`src/rtl/spi_pkg.sv`:
```
// Shared types and helpers for the SPI transaction arbiter.
package spi_pkg;

  typedef enum logic [1:0] {
    IDLE  = 2'd0,
    WRITE = 2'd1,
    READ  = 2'd2,
    RESP  = 2'd3
  } spi_arb_state_e;

  // Limits a requested bit count to the core's word width.
  function automatic int unsigned clamp_bits(input int unsigned bits,
                                             input int unsigned max_bits);
    return (bits > max_bits) ? max_bits : bits;
  endfunction

endpackage

```
`src/rtl/spi_rr_arbiter.sv`:
```
// Combinational round-robin picker: first set request after last_grant, wrapping.
module spi_rr_arbiter #(
  parameter int NUM_REQ = 4,
  parameter int IDX_W   = (NUM_REQ > 1) ? $clog2(NUM_REQ) : 1
) (
  input  logic [NUM_REQ-1:0] req_i,
  input  logic [IDX_W-1:0]   last_grant_i,
  output logic [NUM_REQ-1:0] grant_oh_o,
  output logic [IDX_W-1:0]   grant_idx_o,
  output logic               any_o
);

  always_comb begin
    logic             found;
    logic [IDX_W-1:0] cand;
    // NOTE: every variable written here gets a default first, so no latch is inferred.
    grant_oh_o  = '0;
    grant_idx_o = '0;
    found       = 1'b0;
    cand        = '0;
    for (int k = 1; k <= NUM_REQ; k++) begin
      cand = IDX_W'((32'(last_grant_i) + 32'(k)) % NUM_REQ);
      if (!found && req_i[cand]) begin
        found           = 1'b1;
        grant_idx_o     = cand;
        grant_oh_o[cand] = 1'b1;
      end
    end
    any_o = found;
  end

endmodule

```
`src/rtl/spi_txn_arbiter.sv`:
```
// Shares one spi_core between NUM_REQ requesters: round-robin grant,
// write/read phase sequencing, per-phase watchdog and one-cycle response.
module spi_txn_arbiter
  import spi_pkg::*;
#(
  parameter int NUM_REQ              = 4,
  parameter int BITWIDTH             = 8,
  parameter int P_VALID_BIT_BITWIDTH = $clog2(BITWIDTH) + 1,
  parameter int TIMEOUT_CYCLES       = 65535
) (
  input  logic                                    clk,
  input  logic                                    rst_n,
  input  logic                                    en_i,
  input  logic [NUM_REQ-1:0]                      req_valid_i,
  output logic [NUM_REQ-1:0]                      req_ready_o,
  input  logic [NUM_REQ*BITWIDTH-1:0]             req_sdata_i,
  input  logic [NUM_REQ*P_VALID_BIT_BITWIDTH-1:0] req_wbits_i,
  input  logic [NUM_REQ*P_VALID_BIT_BITWIDTH-1:0] req_rbits_i,
  output logic [NUM_REQ-1:0]                      rsp_valid_o,
  output logic [BITWIDTH-1:0]                     rsp_rdata_o,
  output logic                                    rsp_err_o,
  output logic                                    busy_o,
  output logic                                    core_sys_en_o,
  output logic                                    core_w_en_o,
  output logic [BITWIDTH-1:0]                     core_sdata_o,
  output logic [P_VALID_BIT_BITWIDTH-1:0]         core_sdata_valid_bit_num_o,
  input  logic                                    core_w_done_i,
  output logic                                    core_r_en_o,
  output logic [P_VALID_BIT_BITWIDTH-1:0]         core_rdata_valid_bit_num_o,
  input  logic [BITWIDTH-1:0]                     core_rdata_i,
  input  logic                                    core_rdone_i
);

  localparam int IDX_W = (NUM_REQ > 1) ? $clog2(NUM_REQ) : 1;
  localparam int VBW   = P_VALID_BIT_BITWIDTH;
  localparam int WD_W  = (TIMEOUT_CYCLES > 1) ? $clog2(TIMEOUT_CYCLES) : 1;
  localparam logic [WD_W-1:0]  WD_LAST  = WD_W'((TIMEOUT_CYCLES > 0) ? TIMEOUT_CYCLES - 1 : 0);
  localparam logic [IDX_W-1:0] LAST_RST = IDX_W'(NUM_REQ - 1);

  spi_arb_state_e r_state, w_state_nxt;

  logic [IDX_W-1:0]    r_gidx;
  logic [IDX_W-1:0]    r_last_grant;
  logic [BITWIDTH-1:0] r_sdata;
  logic [VBW-1:0]      r_wbits;
  logic [VBW-1:0]      r_rbits;
  logic [BITWIDTH-1:0] r_rdata;
  logic                r_err;
  logic [WD_W-1:0]     r_wd_cnt;

  logic [NUM_REQ-1:0]  w_grant_oh;
  logic [IDX_W-1:0]    w_grant_idx;
  logic                w_any;
  logic                w_grant_fire;
  logic                w_timeout;
  logic                w_wd_clear;
  logic [BITWIDTH-1:0] w_sdata_sel;
  logic [VBW-1:0]      w_wbits_sel;
  logic [VBW-1:0]      w_rbits_sel;

  logic [BITWIDTH-1:0] w_sdata_arr [NUM_REQ];
  logic [VBW-1:0]      w_wbits_arr [NUM_REQ];
  logic [VBW-1:0]      w_rbits_arr [NUM_REQ];

  for (genvar gi = 0; gi < NUM_REQ; gi++) begin : g_unpack
    assign w_sdata_arr[gi] = req_sdata_i[gi*BITWIDTH +: BITWIDTH];
    assign w_wbits_arr[gi] = VBW'(clamp_bits(32'(req_wbits_i[gi*VBW +: VBW]), BITWIDTH));
    assign w_rbits_arr[gi] = VBW'(clamp_bits(32'(req_rbits_i[gi*VBW +: VBW]), BITWIDTH));
  end

  spi_rr_arbiter #(
    .NUM_REQ (NUM_REQ),
    .IDX_W   (IDX_W)
  ) u_rr_arbiter (
    .req_i        (req_valid_i),
    .last_grant_i (r_last_grant),
    .grant_oh_o   (w_grant_oh),
    .grant_idx_o  (w_grant_idx),
    .any_o        (w_any)
  );

  assign w_sdata_sel = w_sdata_arr[w_grant_idx];
  assign w_wbits_sel = w_wbits_arr[w_grant_idx];
  assign w_rbits_sel = w_rbits_arr[w_grant_idx];
  assign w_timeout   = (TIMEOUT_CYCLES != 0) && (r_wd_cnt == WD_LAST);
  assign w_wd_clear  = (w_state_nxt != r_state) && ((w_state_nxt == WRITE) || (w_state_nxt == READ));

  always_ff @(posedge clk or negedge rst_n) begin
    // NOTE: sequential state uses non-blocking assignments so every register samples pre-edge values.
    if (!rst_n) r_state <= IDLE;
    else        r_state <= w_state_nxt;
  end

  always_comb begin
    w_state_nxt  = r_state;
    w_grant_fire = 1'b0;
    unique case (r_state)
      IDLE: begin
        if (en_i && w_any) begin
          w_grant_fire = 1'b1;
          if (w_wbits_sel != '0)      w_state_nxt = WRITE;
          else if (w_rbits_sel != '0) w_state_nxt = READ;
          else                        w_state_nxt = RESP;
        end
      end
      WRITE: begin
        // A done in the timeout cycle still counts as success.
        if (core_w_done_i)  w_state_nxt = (r_rbits != '0) ? READ : RESP;
        else if (w_timeout) w_state_nxt = RESP;
      end
      READ:    if (core_rdone_i || w_timeout) w_state_nxt = RESP;
      RESP:    w_state_nxt = IDLE;
      default: w_state_nxt = IDLE;
    endcase
  end

  always_ff @(posedge clk or negedge rst_n) begin
    if (!rst_n) begin
      r_gidx       <= '0;
      r_last_grant <= LAST_RST;
      r_sdata      <= '0;
      r_wbits      <= '0;
      r_rbits      <= '0;
      r_rdata      <= '0;
      r_err        <= 1'b0;
      r_wd_cnt     <= '0;
    end else begin
      if (w_grant_fire) begin
        r_gidx  <= w_grant_idx;
        r_sdata <= w_sdata_sel;
        r_wbits <= w_wbits_sel;
        r_rbits <= w_rbits_sel;
        r_rdata <= '0;
        r_err   <= 1'b0;
      end

      if (w_wd_clear)                               r_wd_cnt <= '0;
      else if ((r_state == WRITE) || (r_state == READ)) r_wd_cnt <= r_wd_cnt + 1'b1;

      if ((r_state == WRITE) && !core_w_done_i && w_timeout) begin
        r_err   <= 1'b1;
        r_rdata <= '0;
      end

      if (r_state == READ) begin
        if (core_rdone_i) begin
          r_rdata <= core_rdata_i;
        end else if (w_timeout) begin
          r_err   <= 1'b1;
          r_rdata <= '0;
        end
      end

      if (r_state == RESP) r_last_grant <= r_gidx;
    end
  end

  assign req_ready_o                = w_grant_fire ? w_grant_oh : '0;
  assign rsp_valid_o                = (r_state == RESP) ? (NUM_REQ'(1) << r_gidx) : '0;
  assign rsp_rdata_o                = (r_state == RESP) ? r_rdata : '0;
  assign rsp_err_o                  = (r_state == RESP) && r_err;
  assign busy_o                     = (r_state != IDLE);
  assign core_sys_en_o              = en_i | busy_o;
  assign core_w_en_o                = (r_state == WRITE);
  assign core_r_en_o                = (r_state == READ);
  assign core_sdata_o               = r_sdata;
  assign core_sdata_valid_bit_num_o = r_wbits;
  assign core_rdata_valid_bit_num_o = r_rbits;

endmodule

```
`config.mk`:
```
export PLATFORM = ihp-sg13g2
export DESIGN_NAME = spi_txn_arbiter
export DESIGN_NICKNAME = d
export VERILOG_FILES = /design/src/rtl/spi_pkg.sv /design/src/rtl/spi_rr_arbiter.sv /design/src/rtl/spi_txn_arbiter.sv
export SDC_FILE = /design/constraint.sdc
export NUM_CORES = 1
export LEC_CHECK = 0
export BUFFER_PORTS_ARGS = -buffer_cell sg13g2_buf_2
export CORE_MARGIN = 20
export CORE_UTILIZATION = 51
export CTS_BUF_LIST = sg13g2_buf_16
export DETAILED_ROUTE_END_ITERATION = 10
export PLACE_DENSITY = 0.82
export SLEW_MARGIN = 20
export SYNTH_ARGS = -nofsm -noshare
export SYNTH_HDL_FRONTEND = slang
export SYNTH_HIERARCHICAL = 1
export SYNTH_SLANG_ARGS = --single-unit
export TNS_END_PERCENT = 100
```
`constraint.sdc`:
```
create_clock -name clk -period 1.93 [get_ports clk]
set_input_delay 0 -clock clk [delete_from_list [all_inputs] [get_ports clk]]
set_output_delay 0 -clock clk [all_outputs]
set_load 0.03 [all_outputs]
```
==> results by group, run 1 <==
Placement
  – GPL Wtd Cong: 0.6201
  – Setup Slack @ Placement: -0.03484 ns
  – Port buffer count: 117
  – Post-DP HPWL: 9.729 mm
  – Placed cell area: 6309 um2

Min path
  – Worst Hold End: r_rdata[0]
  – Hold depth: 3
  – HP Class: input pin to flop
  – Hold wc startpoint: core_rdata_i[0]

Floorplanning
  – Die Width: 141.0 um
  – Starting Density: 0.5249
  – Top-level I/O count: 118
  – Die Y: 141.0 um
  – Core area: 9907 um2
  – Rows: 26
  – Tap cells: 0
  – Die area: 19870 um2

Yosys
  – Yosys top cell area share: 0.4428
  – Synth Register Bits: 47
  – Synth unique cells: 34
  – Register area share after synthesis: 0.4428
  – Avg Inst Size Synth: 17.99 um2
  – YS warnings: 4
  – Syn_nets: 370
  – Ys flop type: dfrbpq_1
  – Area leader, netlist: dfrbpq_1
  – Most frequent cell after synthesis: dfrbpq_1
  – Mapped Cells: 289
  – Synth top area cells: dfrbpq_1, mux4_1, mux2_1
  – Post-synth top cells: dfrbpq_1, and2_1, nor2_1, nor2b_1, mux2_1
  – Synthesized area: 5200 um2

Finish
  – Design area: 6786 um2
  – # diodes: 0
  – Synthesis-to-layout area growth: 30.50%
  – # nets final: 512
  – Layout cell share with drive strength beyond 1: 0.3349
  – Area of the multi-input gates: 2665 um2
  – Register area: 2302 um2
  – Fill cells: 448

STA
  – Fmax: 568.3 MHz
  – Final worst slack: 0.1705 ns
  – Hold WS: 0.06295 ns
  – Worst Tran Pin Value: 0.4580 ns
  – Final Max Slew Viols: 0
  – Tmin final: 1.760 ns
  – Final worst path period share: 0.9117
  – Setup-failing EPs final: 0
  – Max-fanout violation count: 0
  – Hold Vio Cnt, Final: 0
  – Relative slew slack: 0.8173
  – Setup TNS: 0 ns
  – Worst Skew: 0.002373 ns

Drt
  – DR pass1 iterations: 4
  – Routed wire length: 11.88 mm
  – Vias: 2568
  – # DRC: 0
  – Antenna Nets Post-Route: 0
  – Vias per std cell: 5.972
  – Drt wl/cell: 27.62 um
  – Iteration-0 DRC Markers: 135

Setup path
  – Required time worst endpoint: 1.96 ns
  – Reg-to-reg startpoint: r_last_grant[1]
  – Worst-path fanout max: 7
  – WS Path Type: flop to flop
  – Startpoint Class: flop
  – Buf/Inv on CP: 4
  – Cell mode on critical path: o21ai_1
  – CP cell instances: inv_2 -> mux2_2 -> a22oi_1 -> o21ai_1 -> buf_8 -> inv_1 -> mux4_1 -> or4_1 -> a21oi_1 -> o21ai_1 -> buf_2 -> nor2_1
  – Critical Path AT: 1.79 ns
  – RR Endpoint: r_wd_cnt[12]
  – CP Capture Type: flop
  – Reg2Reg Setup Slack: 0.17 ns
  – Reg2Reg Depth: 12
  – Slowest-stage cell, CP: or4_1
  – Kind of cell adding the most delay to the critical path: buffers and inverters
  – Worst path max stage delay: 0.22 ns

Clock network
  – Root Buffer: buf_16
  – Worst-Skew Late Latency: 0.16 ns
  – Max clock buf depth: 2
  – CTS clk-pin slew, worst paths: 0.02 ns
  – CTS tree: built
  – Sink Count: 47
  – CTS H-tree depth: 3
  – TritonCTS Buffers: 9

Global route
  – Total GRT Usage: 0.08300
  – Largest net degree at the start of global routing: 9
  – Initial antenna violation count: 0
  – Vias in the first global route: 2713
  – Global-route wire length before repair: 18.32 mm
  – Grt ovf: 0

Power and ir drop
  – Max VDD drop: 5076 uV
  – PwrDens: 668.7 nW/um2
  – P_leak: 251.6 nW

Run status
  – Outcome: finished, final reports clean

Job
  – Max-cap viol count: 0
## state kept, by name, indices dropped and copies added, names as in the netlist
name                        count
r_wd_cnt                       16
core_rdata_valid_bit_num_o      4
r_gidx                          2
r_rdata                         8
r_last_grant                    2
r_err                           1
core_sdata_o                    8
r_state                         2
core_sdata_valid_bit_num_o      4
## where the power goes
part | total [mW] | internal, mW | switching [mW]
clock | 0.961 | 0.678 | 0.282
sequential | 1.93 | 1.78 | 0.147
combinational | 1.65 | 0.814 | 0.838
## through the flow
stage	cells	power, mW	util
2_1_floorplan	289	3.066	-
3_3_place_gp	417	3.478	0.6368
3_5_place_dp	417	3.527	0.6368
4_1_cts	428	4.526	0.6810
5_1_grt	430	4.732	0.6850
6_report	430	4.538	0.6850
## cell usage in the layout, fill, tap and decap left out, drive strengths merged, types with 2 or more instances in the layout
master / n
a21o: 12
a21oi: 8
a221oi: 3
a22oi: 7
and2: 24
and3: 4
buf: 153
dfrbpq: 47
inv: 15
mux2: 17
mux4: 14
nand2: 15
nand2b: 6
nand3: 7
nand4: 4
nor2: 26
nor2b: 24
nor3: 5
nor4: 2
o21ai: 13
or2: 4
or4: 2
xnor2: 8
xor2: 9
## worst max-delay path by stage
| stage | cells past startpoint | endpoint | startpoint | slack, ns |
|---|---|---|---|---|
| after floorplan | 12 | r_wd_cnt[1] | r_last_grant[1] | 0.25 |
| after global placement | 10 | r_wd_cnt[15] | r_last_grant[1] | 0.07 |
| after detailed placement | 10 | r_wd_cnt[7] | r_last_grant[1] | -0.03 |
| after CTS | 11 | r_wd_cnt[13] | r_last_grant[1] | 0.02 |
| after global routing | 11 | r_wd_cnt[12] | r_last_grant[0] | -0.01 |
| final | 12 | r_wd_cnt[12] | r_last_grant[1] | 0.17 |
## metal layers
| metal | track usage | vias to the layer above | wire length, um |
|---|---|---|---|
| Metal5 | 0 | - | 0 |
| Metal4 | 0 | 0 | 370 |
| Metal3 | 0.1308 | 62 | 5171 |
| Metal2 | 0.2112 | 1165 | 6336 |
| Metal1 | - | 1341 | - |
## logic make-up after synthesis
group,Yosys count,share of synthesized area
xor+xnor,17,0.04746
flops,47,0.4428
mux,31,0.1623
simple gates,124,0.2129
compound gates,43,0.08997
buf+inv,27,0.04466
## what timing repair did
item / CTS / global route
setup buffers: 1 / 2
pin swaps: 1 / 1
resized for setup: 0 / 6
hold buffers: 0 / 0
endpoints found under the setup margin: 15 / 15
## final cells by class
type / instances / share of cell area
Clock inverter: 1 / 0.0008021
Sequential cell: 47 / 0.3393
Multi-Input combinational cell: 215 / 0.3928
Inverter: 14 / 0.01176
Clock buffer: 9 / 0.06016
Timing Repair Buffer: 144 / 0.1952
## worst min-delay path: stages
cell and delay (ns):
buf_2 0.06, and2_1 0.06, a21o_1 0.07
Note: power is estimated with default switching activity, not from simulation.
==> inputs of run 2 (changes only) <==
--- a/config.mk
+++ b/config.mk
@@ -6,7 +6,6 @@
 export NUM_CORES = 1
 export LEC_CHECK = 0
 export BUFFER_PORTS_ARGS = -buffer_cell sg13g2_buf_2
-export CORE_MARGIN = 20
 export CORE_UTILIZATION = 51
 export CTS_BUF_LIST = sg13g2_buf_16
 export DETAILED_ROUTE_END_ITERATION = 10
==> run 2 against run 1 <==
Fmax decreased by 0.36%. Critical path depth unchanged. Count of clock-buffer cells in the layout unchanged. Clock power about the same. Sequential cell count unchanged. Utilization decreased by 0.17 points. Non-clock buffer count decreased by 1. Combinational power decreased by 3%. Critical path type unchanged.
==> results by group, run 2 (same netlist as run 1, synthesis figures left out) <==
Run status
  – Outcome: finished, final reports clean

Clock network
  – Root Buffer: buf_16
  – Cts hold-fix bufs: 0 (unchanged)
  – CTS clk-pin slew, worst paths: 0.02 ns (about the same)
  – Sink Count: 47 (unchanged)
  – TritonCTS Buffers: 9 (unchanged)
  – Worst-Skew Late Latency: 0.16 ns (about the same)
  – CTS tree: built
  – Max clock buf depth: 2 (unchanged)
  – CTS H-tree depth: 3 (unchanged)

Placement
  – Placed cell area: 6312 um2 (about the same)
  – Setup Slack @ Placement: 0.1094 ns (+0.1442 ns)
  – GPL Wtd Cong: 0.6108 (-1.5%)
  – Port buffer count: 117 (unchanged)
  – Post-DP HPWL: 9.397 mm (-3.4%)

Floorplanning
  – Top-level I/O count: 118 (unchanged)
  – Starting Density: 0.5274 (+0.002512)
  – Rows: 26 (unchanged)
  – Core area: 9859 um2 (-0.48%)
  – Die Y: 136.0 um (-3.5%)
  – Die Width: 136.0 um (-3.5%)
  – Tap cells: 0 (unchanged)
  – Die area: 18490 um2 (-7.0%)

Setup path
  – Reg-to-reg startpoint: r_last_grant[1]
  – Required time worst endpoint: 1.96 ns (about the same)
  – Worst path max stage delay: 0.28 ns (+0.06 ns)
  – WS Path Type: flop to flop
  – Startpoint Class: flop
  – Critical Path AT: 1.80 ns (about the same)
  – Reg2Reg Setup Slack: 0.16 ns (about the same)
  – CP cell instances: inv_2 -> mux2_2 -> a22oi_1 -> o21ai_1 -> buf_8 -> buf_1 -> mux4_1 -> or2_1 -> a21oi_2 -> o21ai_1 -> buf_2 -> nor2_1
  – Cell mode on critical path: o21ai_1
  – Worst-path fanout max: 7 (unchanged)
  – Reg2Reg Depth: 12 (unchanged)
  – Slowest-stage cell, CP: mux4_1
  – RR Endpoint: r_wd_cnt[2]
  – CP Capture Type: flop
  – CP startpoint: r_last_grant[1]

Finish
  – Register area: 2302 um2 (unchanged)
  – # nets final: 511 (-0.20%)
  – Most frequent cells in the layout: buf_2, dfrbpq_1, nor2b_1, nor2_1, and2_1
  – Design area: 6737 um2 (-0.72%)
  – # diodes: 0 (unchanged)
  – Max reg flops: 16 (unchanged)
  – Area of the multi-input gates: 2671 um2 (+0.20%)
  – Commonest non-fill, non-tap cell in the layout: buf_2
  – Largest Register: r_wd_cnt
  – Synthesis-to-layout area growth: 29.55%
  – Layout cell share with drive strength beyond 1: 0.3217 (-0.01321)
  – Fill cells: 470 (+4.9%)

Power and ir drop
  – PwrDens: 666.4 nW/um2 (-0.34%)
  – Cell-internal power: 3.234 mW (-1.1%)
  – Sequential power share: 0.428 (+0.004)
  – Sw Pwr: 1.256 mW (-0.96%)
  – Clk pwr share: 0.215 (+0.003)
  – Sw Ratio: 0.2797 (+0.0003062)
  – Max VDD drop: 4063 uV (-20%)
  – P_leak: 245.5 nW (-2.4%)
  – Combinational Power Share: 0.357 (-0.007)

Drt
  – Vias per std cell: 5.860 (-1.9%)
  – Iteration-0 DRC Markers: 137 (+1.5%)
  – Routed wl Metal4: 223 um (-40%)
  – Drt wl/cell: 26.48 um (-4.1%)
  – DR top layer: Metal4
  – Routed wire length: 11.36 mm (-4.3%)
  – DR pass1 iterations: 4 (unchanged)
  – Metal3 routed WL: 5.245 mm (+1.4%)
  – DRT Metal2 WL: 5.893 mm (-7.0%)
  – # DRC: 0 (unchanged)
  – Antenna Nets Post-Route: 0 (unchanged)
  – Vias: 2514 (-2.1%)

Global route
  – Largest net degree at the start of global routing: 9 (unchanged)
  – Grt ovf: 0 (unchanged)
  – Vias in the first global route: 2694 (-0.70%)
  – Initial antenna violation count: 0 (unchanged)
  – Global-route wire length before repair: 17.44 mm (-4.8%)
  – Total GRT Usage: 0.08641 (+0.003406)

STA
  – Final Max Slew Viols: 0 (unchanged)
  – RSZ-0062 raised after global routing: no
  – Fmax: 566.3 MHz (-0.36%)
  – Relative slew slack: 0.8445 (+0.02716)
  – Final worst slack: 0.1642 ns (-0.006328 ns)
  – Worst Skew: 0.003105 ns (+0.0007322 ns)
  – Hold Vio Cnt, Final: 0 (unchanged)
  – Final worst path period share: 0.9149 (+0.003279)
  – Max-fanout violation count: 0 (unchanged)
  – Setup-failing EPs final: 0 (unchanged)
  – Setup TNS: 0 ns (unchanged)
  – Worst Tran Pin Value: 0.3899 ns (-0.06811 ns)
  – Tmin final: 1.766 ns (+0.006328 ns)

Job
  – Max-cap viol count: 0 (unchanged)

Min path
  – HP Class: input pin to async pin
==> run 2: changes by cell type in the layout (fill, tap and decap cells not counted) <==
cell / change
buf_1: +6
buf_2: -4
buf_8: -2
a21oi_1: -1
a21oi_2: +1
buf_4: -1
==> run 2: layer usage <==
metal / GRT usage / vias up
Metal1: - / 1338
Metal2: 0.2118 / 1139
Metal3: 0.1416 / 37
Metal4: 0 / 0
Metal5: 0 / -
==> run 2: repair_timing <==
action,CTS,global route
gates resized for setup,0,4
setup buffers,0,0
setup endpoints to repair,0,16
==> run 2: power by group through the flow <==
| stage | combinational [mW] | sequential [mW] | clock [mW] |
|---|---|---|---|
| 2_1_floorplan | 1.03 | 2.03 | 0 |
| 6_report | 1.60 | 1.92 | 0.964 |
| 3_3_place_gp | 1.56 | 1.92 | 0 |
| 4_1_cts | 1.60 | 1.92 | 0.974 |
| 5_1_grt | 1.73 | 1.95 | 1.01 |
| 3_5_place_dp | 1.59 | 1.93 | 0 |
==> run 2: how the worst max path moves through the flow <==
| stage | endpoint | slack (ns) | depth (start not counted) |
|---|---|---|---|
| after detailed placement | r_wd_cnt[2] | 0.11 | 13 |
| after global placement | r_wd_cnt[8] | 0.17 | 12 |
| final | r_wd_cnt[2] | 0.16 | 12 |
| after CTS | r_wd_cnt[2] | 0.08 | 13 |
| after global routing | r_wd_cnt[2] | 0.003 | 11 |
| after floorplan | r_wd_cnt[1] | 0.25 | 12 |
==> run 2: cell type report <==
| class | count | share of cell area |
|---|---|---|
| clock inverters | 1 | 0.0008080 |
| repair buffers | 143 | 0.1885 |
| multi-input cells | 215 | 0.3964 |
| flip-flops and latches | 47 | 0.3418 |
| inverters | 14 | 0.01185 |
| clock buffers | 9 | 0.06060 |
==> run 2: worst max-delay path, delay by kind of cell (launching register included) <==
| family | cells | cell delay (ns) |
|---|---|---|
| AO/OA/AOI/OAI | 4 | 0.33 |
| buffers and inverters | 4 | 0.47 |
| flip-flops | 1 | 0.20 |
| multiplexers | 2 | 0.43 |
| AND/OR/NAND/NOR | 2 | 0.20 |
==> run 2: through the flow <==
step	util	std cells	power, mW	hold WS, ns
2_1_floorplan	-	289	3.066	0.09701
3_3_place_gp	0.6402	419	3.478	0.2191
3_5_place_dp	0.6402	419	3.518	0.2205
4_1_cts	0.6822	429	4.490	0.04607
5_1_grt	0.6833	429	4.696	0.04653
6_report	0.6833	429	4.490	0.05260
==> inputs of run 3 (changes only) <==
--- a/config.mk
+++ b/config.mk
@@ -6,10 +6,10 @@
 export NUM_CORES = 1
 export LEC_CHECK = 0
 export BUFFER_PORTS_ARGS = -buffer_cell sg13g2_buf_2
-export CORE_UTILIZATION = 51
+export CORE_UTILIZATION = 55
 export CTS_BUF_LIST = sg13g2_buf_16
 export DETAILED_ROUTE_END_ITERATION = 10
-export PLACE_DENSITY = 0.82
+export PLACE_DENSITY = 0.87
 export SLEW_MARGIN = 20
 export SYNTH_ARGS = -nofsm -noshare
 export SYNTH_HDL_FRONTEND = slang
==> constraint.sdc (replaced) <==
create_clock -name clk -period 2.1 [get_ports clk]
set_input_delay 0 -clock clk [delete_from_list [all_inputs] [get_ports clk]]
set_output_delay 0 -clock clk [all_outputs]
set_load 0.03 [all_outputs]
==> run 3 against run 2 <==
Design area rose by 0.38%. Register-to-register slack worse by 0.02 ns. Clock skew barely moved. First-iteration DRC count increased by 94%. Critical endpoint is now r_wd_cnt[15].
==> results by group, run 3 (same netlist as run 1, synthesis figures left out) <==
Setup path
  – Worst path max stage delay: 0.27 ns (about the same)
  – Required time worst endpoint: 2.14 ns (+0.18 ns)
  – Critical Path AT: 1.99 ns (+0.19 ns)
  – Reg2Reg Setup Slack: 0.15 ns (-0.02 ns)
  – WS Path Type: flop to flop
  – Startpoint Class: flop
  – CP Capture Type: flop
  – Reg-to-reg startpoint: r_last_grant[1]
  – Worst-path fanout max: 7 (unchanged)
  – RR Endpoint: r_wd_cnt[15]
  – Reg2Reg Depth: 12 (unchanged)
  – CP cell instances: inv_1 -> mux2_2 -> a22oi_1 -> o21ai_1 -> buf_2 -> inv_1 -> mux4_1 -> or2_1 -> a21oi_1 -> o21ai_1 -> buf_1 -> nor2_1
  – Slowest-stage cell, CP: mux4_1

STA
  – Max-fanout violation count: 0 (unchanged)
  – RSZ-0062 raised after global routing: no
  – Worst Tran Pin Value: 0.4345 ns (+0.04462 ns)
  – Worst Skew: 0.003209 ns (+0.0001036 ns)
  – Hold WS: 0.06194 ns (+0.009347 ns)
  – Tmin final: 1.953 ns (+0.1869 ns)
  – Setup-failing EPs final: 0 (unchanged)
  – Final worst path period share: 0.9299 (+0.01492)
  – Final Max Slew Viols: 0 (unchanged)
  – Final worst slack: 0.1473 ns (-0.01687 ns)
  – Fmax: 512.1 MHz (-9.6%)
  – Setup TNS: 0 ns (unchanged)
  – Relative slew slack: 0.8267 (-0.01780)
  – Hold Vio Cnt, Final: 0 (unchanged)

Power and ir drop
  – P_leak: 208.3 nW (-15%)
  – PwrDens: 617.1 nW/um2 (-7.4%)
  – Max VDD drop: 15030 uV (+270%)
  – Tot Pwr: 4.173 mW (-7.0%)

Clock network
  – CTS tree: built
  – CTS H-tree depth: 3 (unchanged)
  – Root Buffer: buf_16
  – Max clock buf depth: 2 (unchanged)
  – CTS clk-pin slew, worst paths: 0.02 ns (about the same)
  – Worst-Skew Late Latency: 0.16 ns (about the same)
  – Cts hold-fix bufs: 0 (unchanged)
  – Sink Count: 47 (unchanged)
  – TritonCTS Buffers: 9 (unchanged)

Floorplanning
  – Die area: 17490 um2 (-5.4%)
  – Die Y: 132.2 um (-2.8%)
  – Rows: 25 (-3.8%)
  – Starting Density: 0.5675 (+0.04010)
  – Top-level I/O count: 118 (unchanged)
  – Die Width: 132.2 um (-2.8%)
  – Core area: 9163 um2 (-7.1%)
  – Tap cells: 0 (unchanged)

Placement
  – Setup Slack @ Placement: 0.04914 ns (-0.06023 ns)
  – GPL Wtd Cong: 0.6145 (+0.61%)
  – Port buffer count: 117 (unchanged)
  – Placed cell area: 6261 um2 (-0.80%)
  – Number of instances in the placed design: 414 (-1.2%)
  – Post-DP HPWL: 9.761 mm (+3.9%)

Global route
  – Vias in the first global route: 2664 (-1.1%)
  – Grt ovf: 0 (unchanged)
  – Initial antenna violation count: 0 (unchanged)
  – Total GRT Usage: 0.09533 (+0.008927)
  – Global-route wire length before repair: 18.34 mm (+5.2%)
  – Largest net degree at the start of global routing: 9 (unchanged)

Drt
  – Vias: 2622 (+4.3%)
  – Drt wl/cell: 28.54 um (+7.8%)
  – Antenna Nets Post-Route: 0 (unchanged)
  – Iteration-0 DRC Markers: 266 (+94%)
  – Vias per std cell: 6.055 (+3.3%)
  – DR pass1 iterations: 4 (unchanged)
  – Routed wire length: 12.36 mm (+8.8%)
  – # DRC: 0 (unchanged)

Min path
  – HP Class: input pin to flop
  – Hold depth: 3
  – Hold wc startpoint: core_rdata_i[4]
  – Worst Hold End: r_rdata[4]

Finish
  – Commonest non-fill, non-tap cell in the layout: buf_2
  – Design area: 6762 um2 (+0.38%)
  – Layout cell share with drive strength beyond 1: 0.3187 (-0.002972)
  – Most frequent cells in the layout: buf_2, dfrbpq_1, buf_1
  – Largest Register: r_wd_cnt
  – Max reg flops: 16 (unchanged)
  – Non-Filler Instances: 433 (+0.93%)
  – Synthesis-to-layout area growth: 30.04%
  – # nets final: 515 (+0.78%)
  – Post-layout util: 0.7380 (+0.05473)
  – # diodes: 0 (unchanged)

Job
  – Max-cap viol count: 0 (unchanged)

Run status
  – Outcome: finished, final reports clean
[run 3: final cells by class]
class	count	area (um2)
clock buffer	9	408.2
clock inverter	1	5.443
fill	380	2400
inverter	14	78.02
multi-input combinational	215	2665
sequential	47	2302
timing repair buffer	147	1303
[run 3: worst max path at each step]
stage | slack (ns) | cells after the start | endpoint | start
6_report | 0.15 | 12 | r_wd_cnt[15] | r_last_grant[1]
5_1_grt | 0.02 | 12 | r_wd_cnt[8] | r_last_grant[1]
4_1_cts | 0.05 | 12 | r_wd_cnt[15] | r_last_grant[1]
3_5_place_dp | 0.05 | 12 | r_wd_cnt[15] | r_last_grant[1]
3_3_place_gp | 0.21 | 11 | r_wd_cnt[9] | r_last_grant[1]
2_1_floorplan | 0.42 | 12 | r_wd_cnt[1] | r_last_grant[1]
[run 3: timing repair]
action	in CTS	in global routing
gates resized for setup	0	2
endpoints found under the setup margin	0	13
hold endpoints to repair	0	0
setup buffers	0	9
[run 3: critical path: cells and delay by family (launching register included)]
family	cells	cell delay (ns)
mux	2	0.47
simple gates	2	0.20
buf+inv	4	0.49
compound gates	4	0.51
flops	1	0.17
[run 3: routing by layer]
metal	track usage	wire (um)	vias to the layer above
Metal3	0.1436	5267	91
Metal1	-	-	1348
Metal5	0	0	-
Metal4	0.002422	480	0
Metal2	0.2487	6610	1183
[run 3: power by group]
group          internal, mW  total (mW)  switching (mW)
clock network         0.623       0.885           0.262
registers              1.63        1.76           0.127
logic                 0.728        1.53           0.799
total                  2.98        4.17            1.19
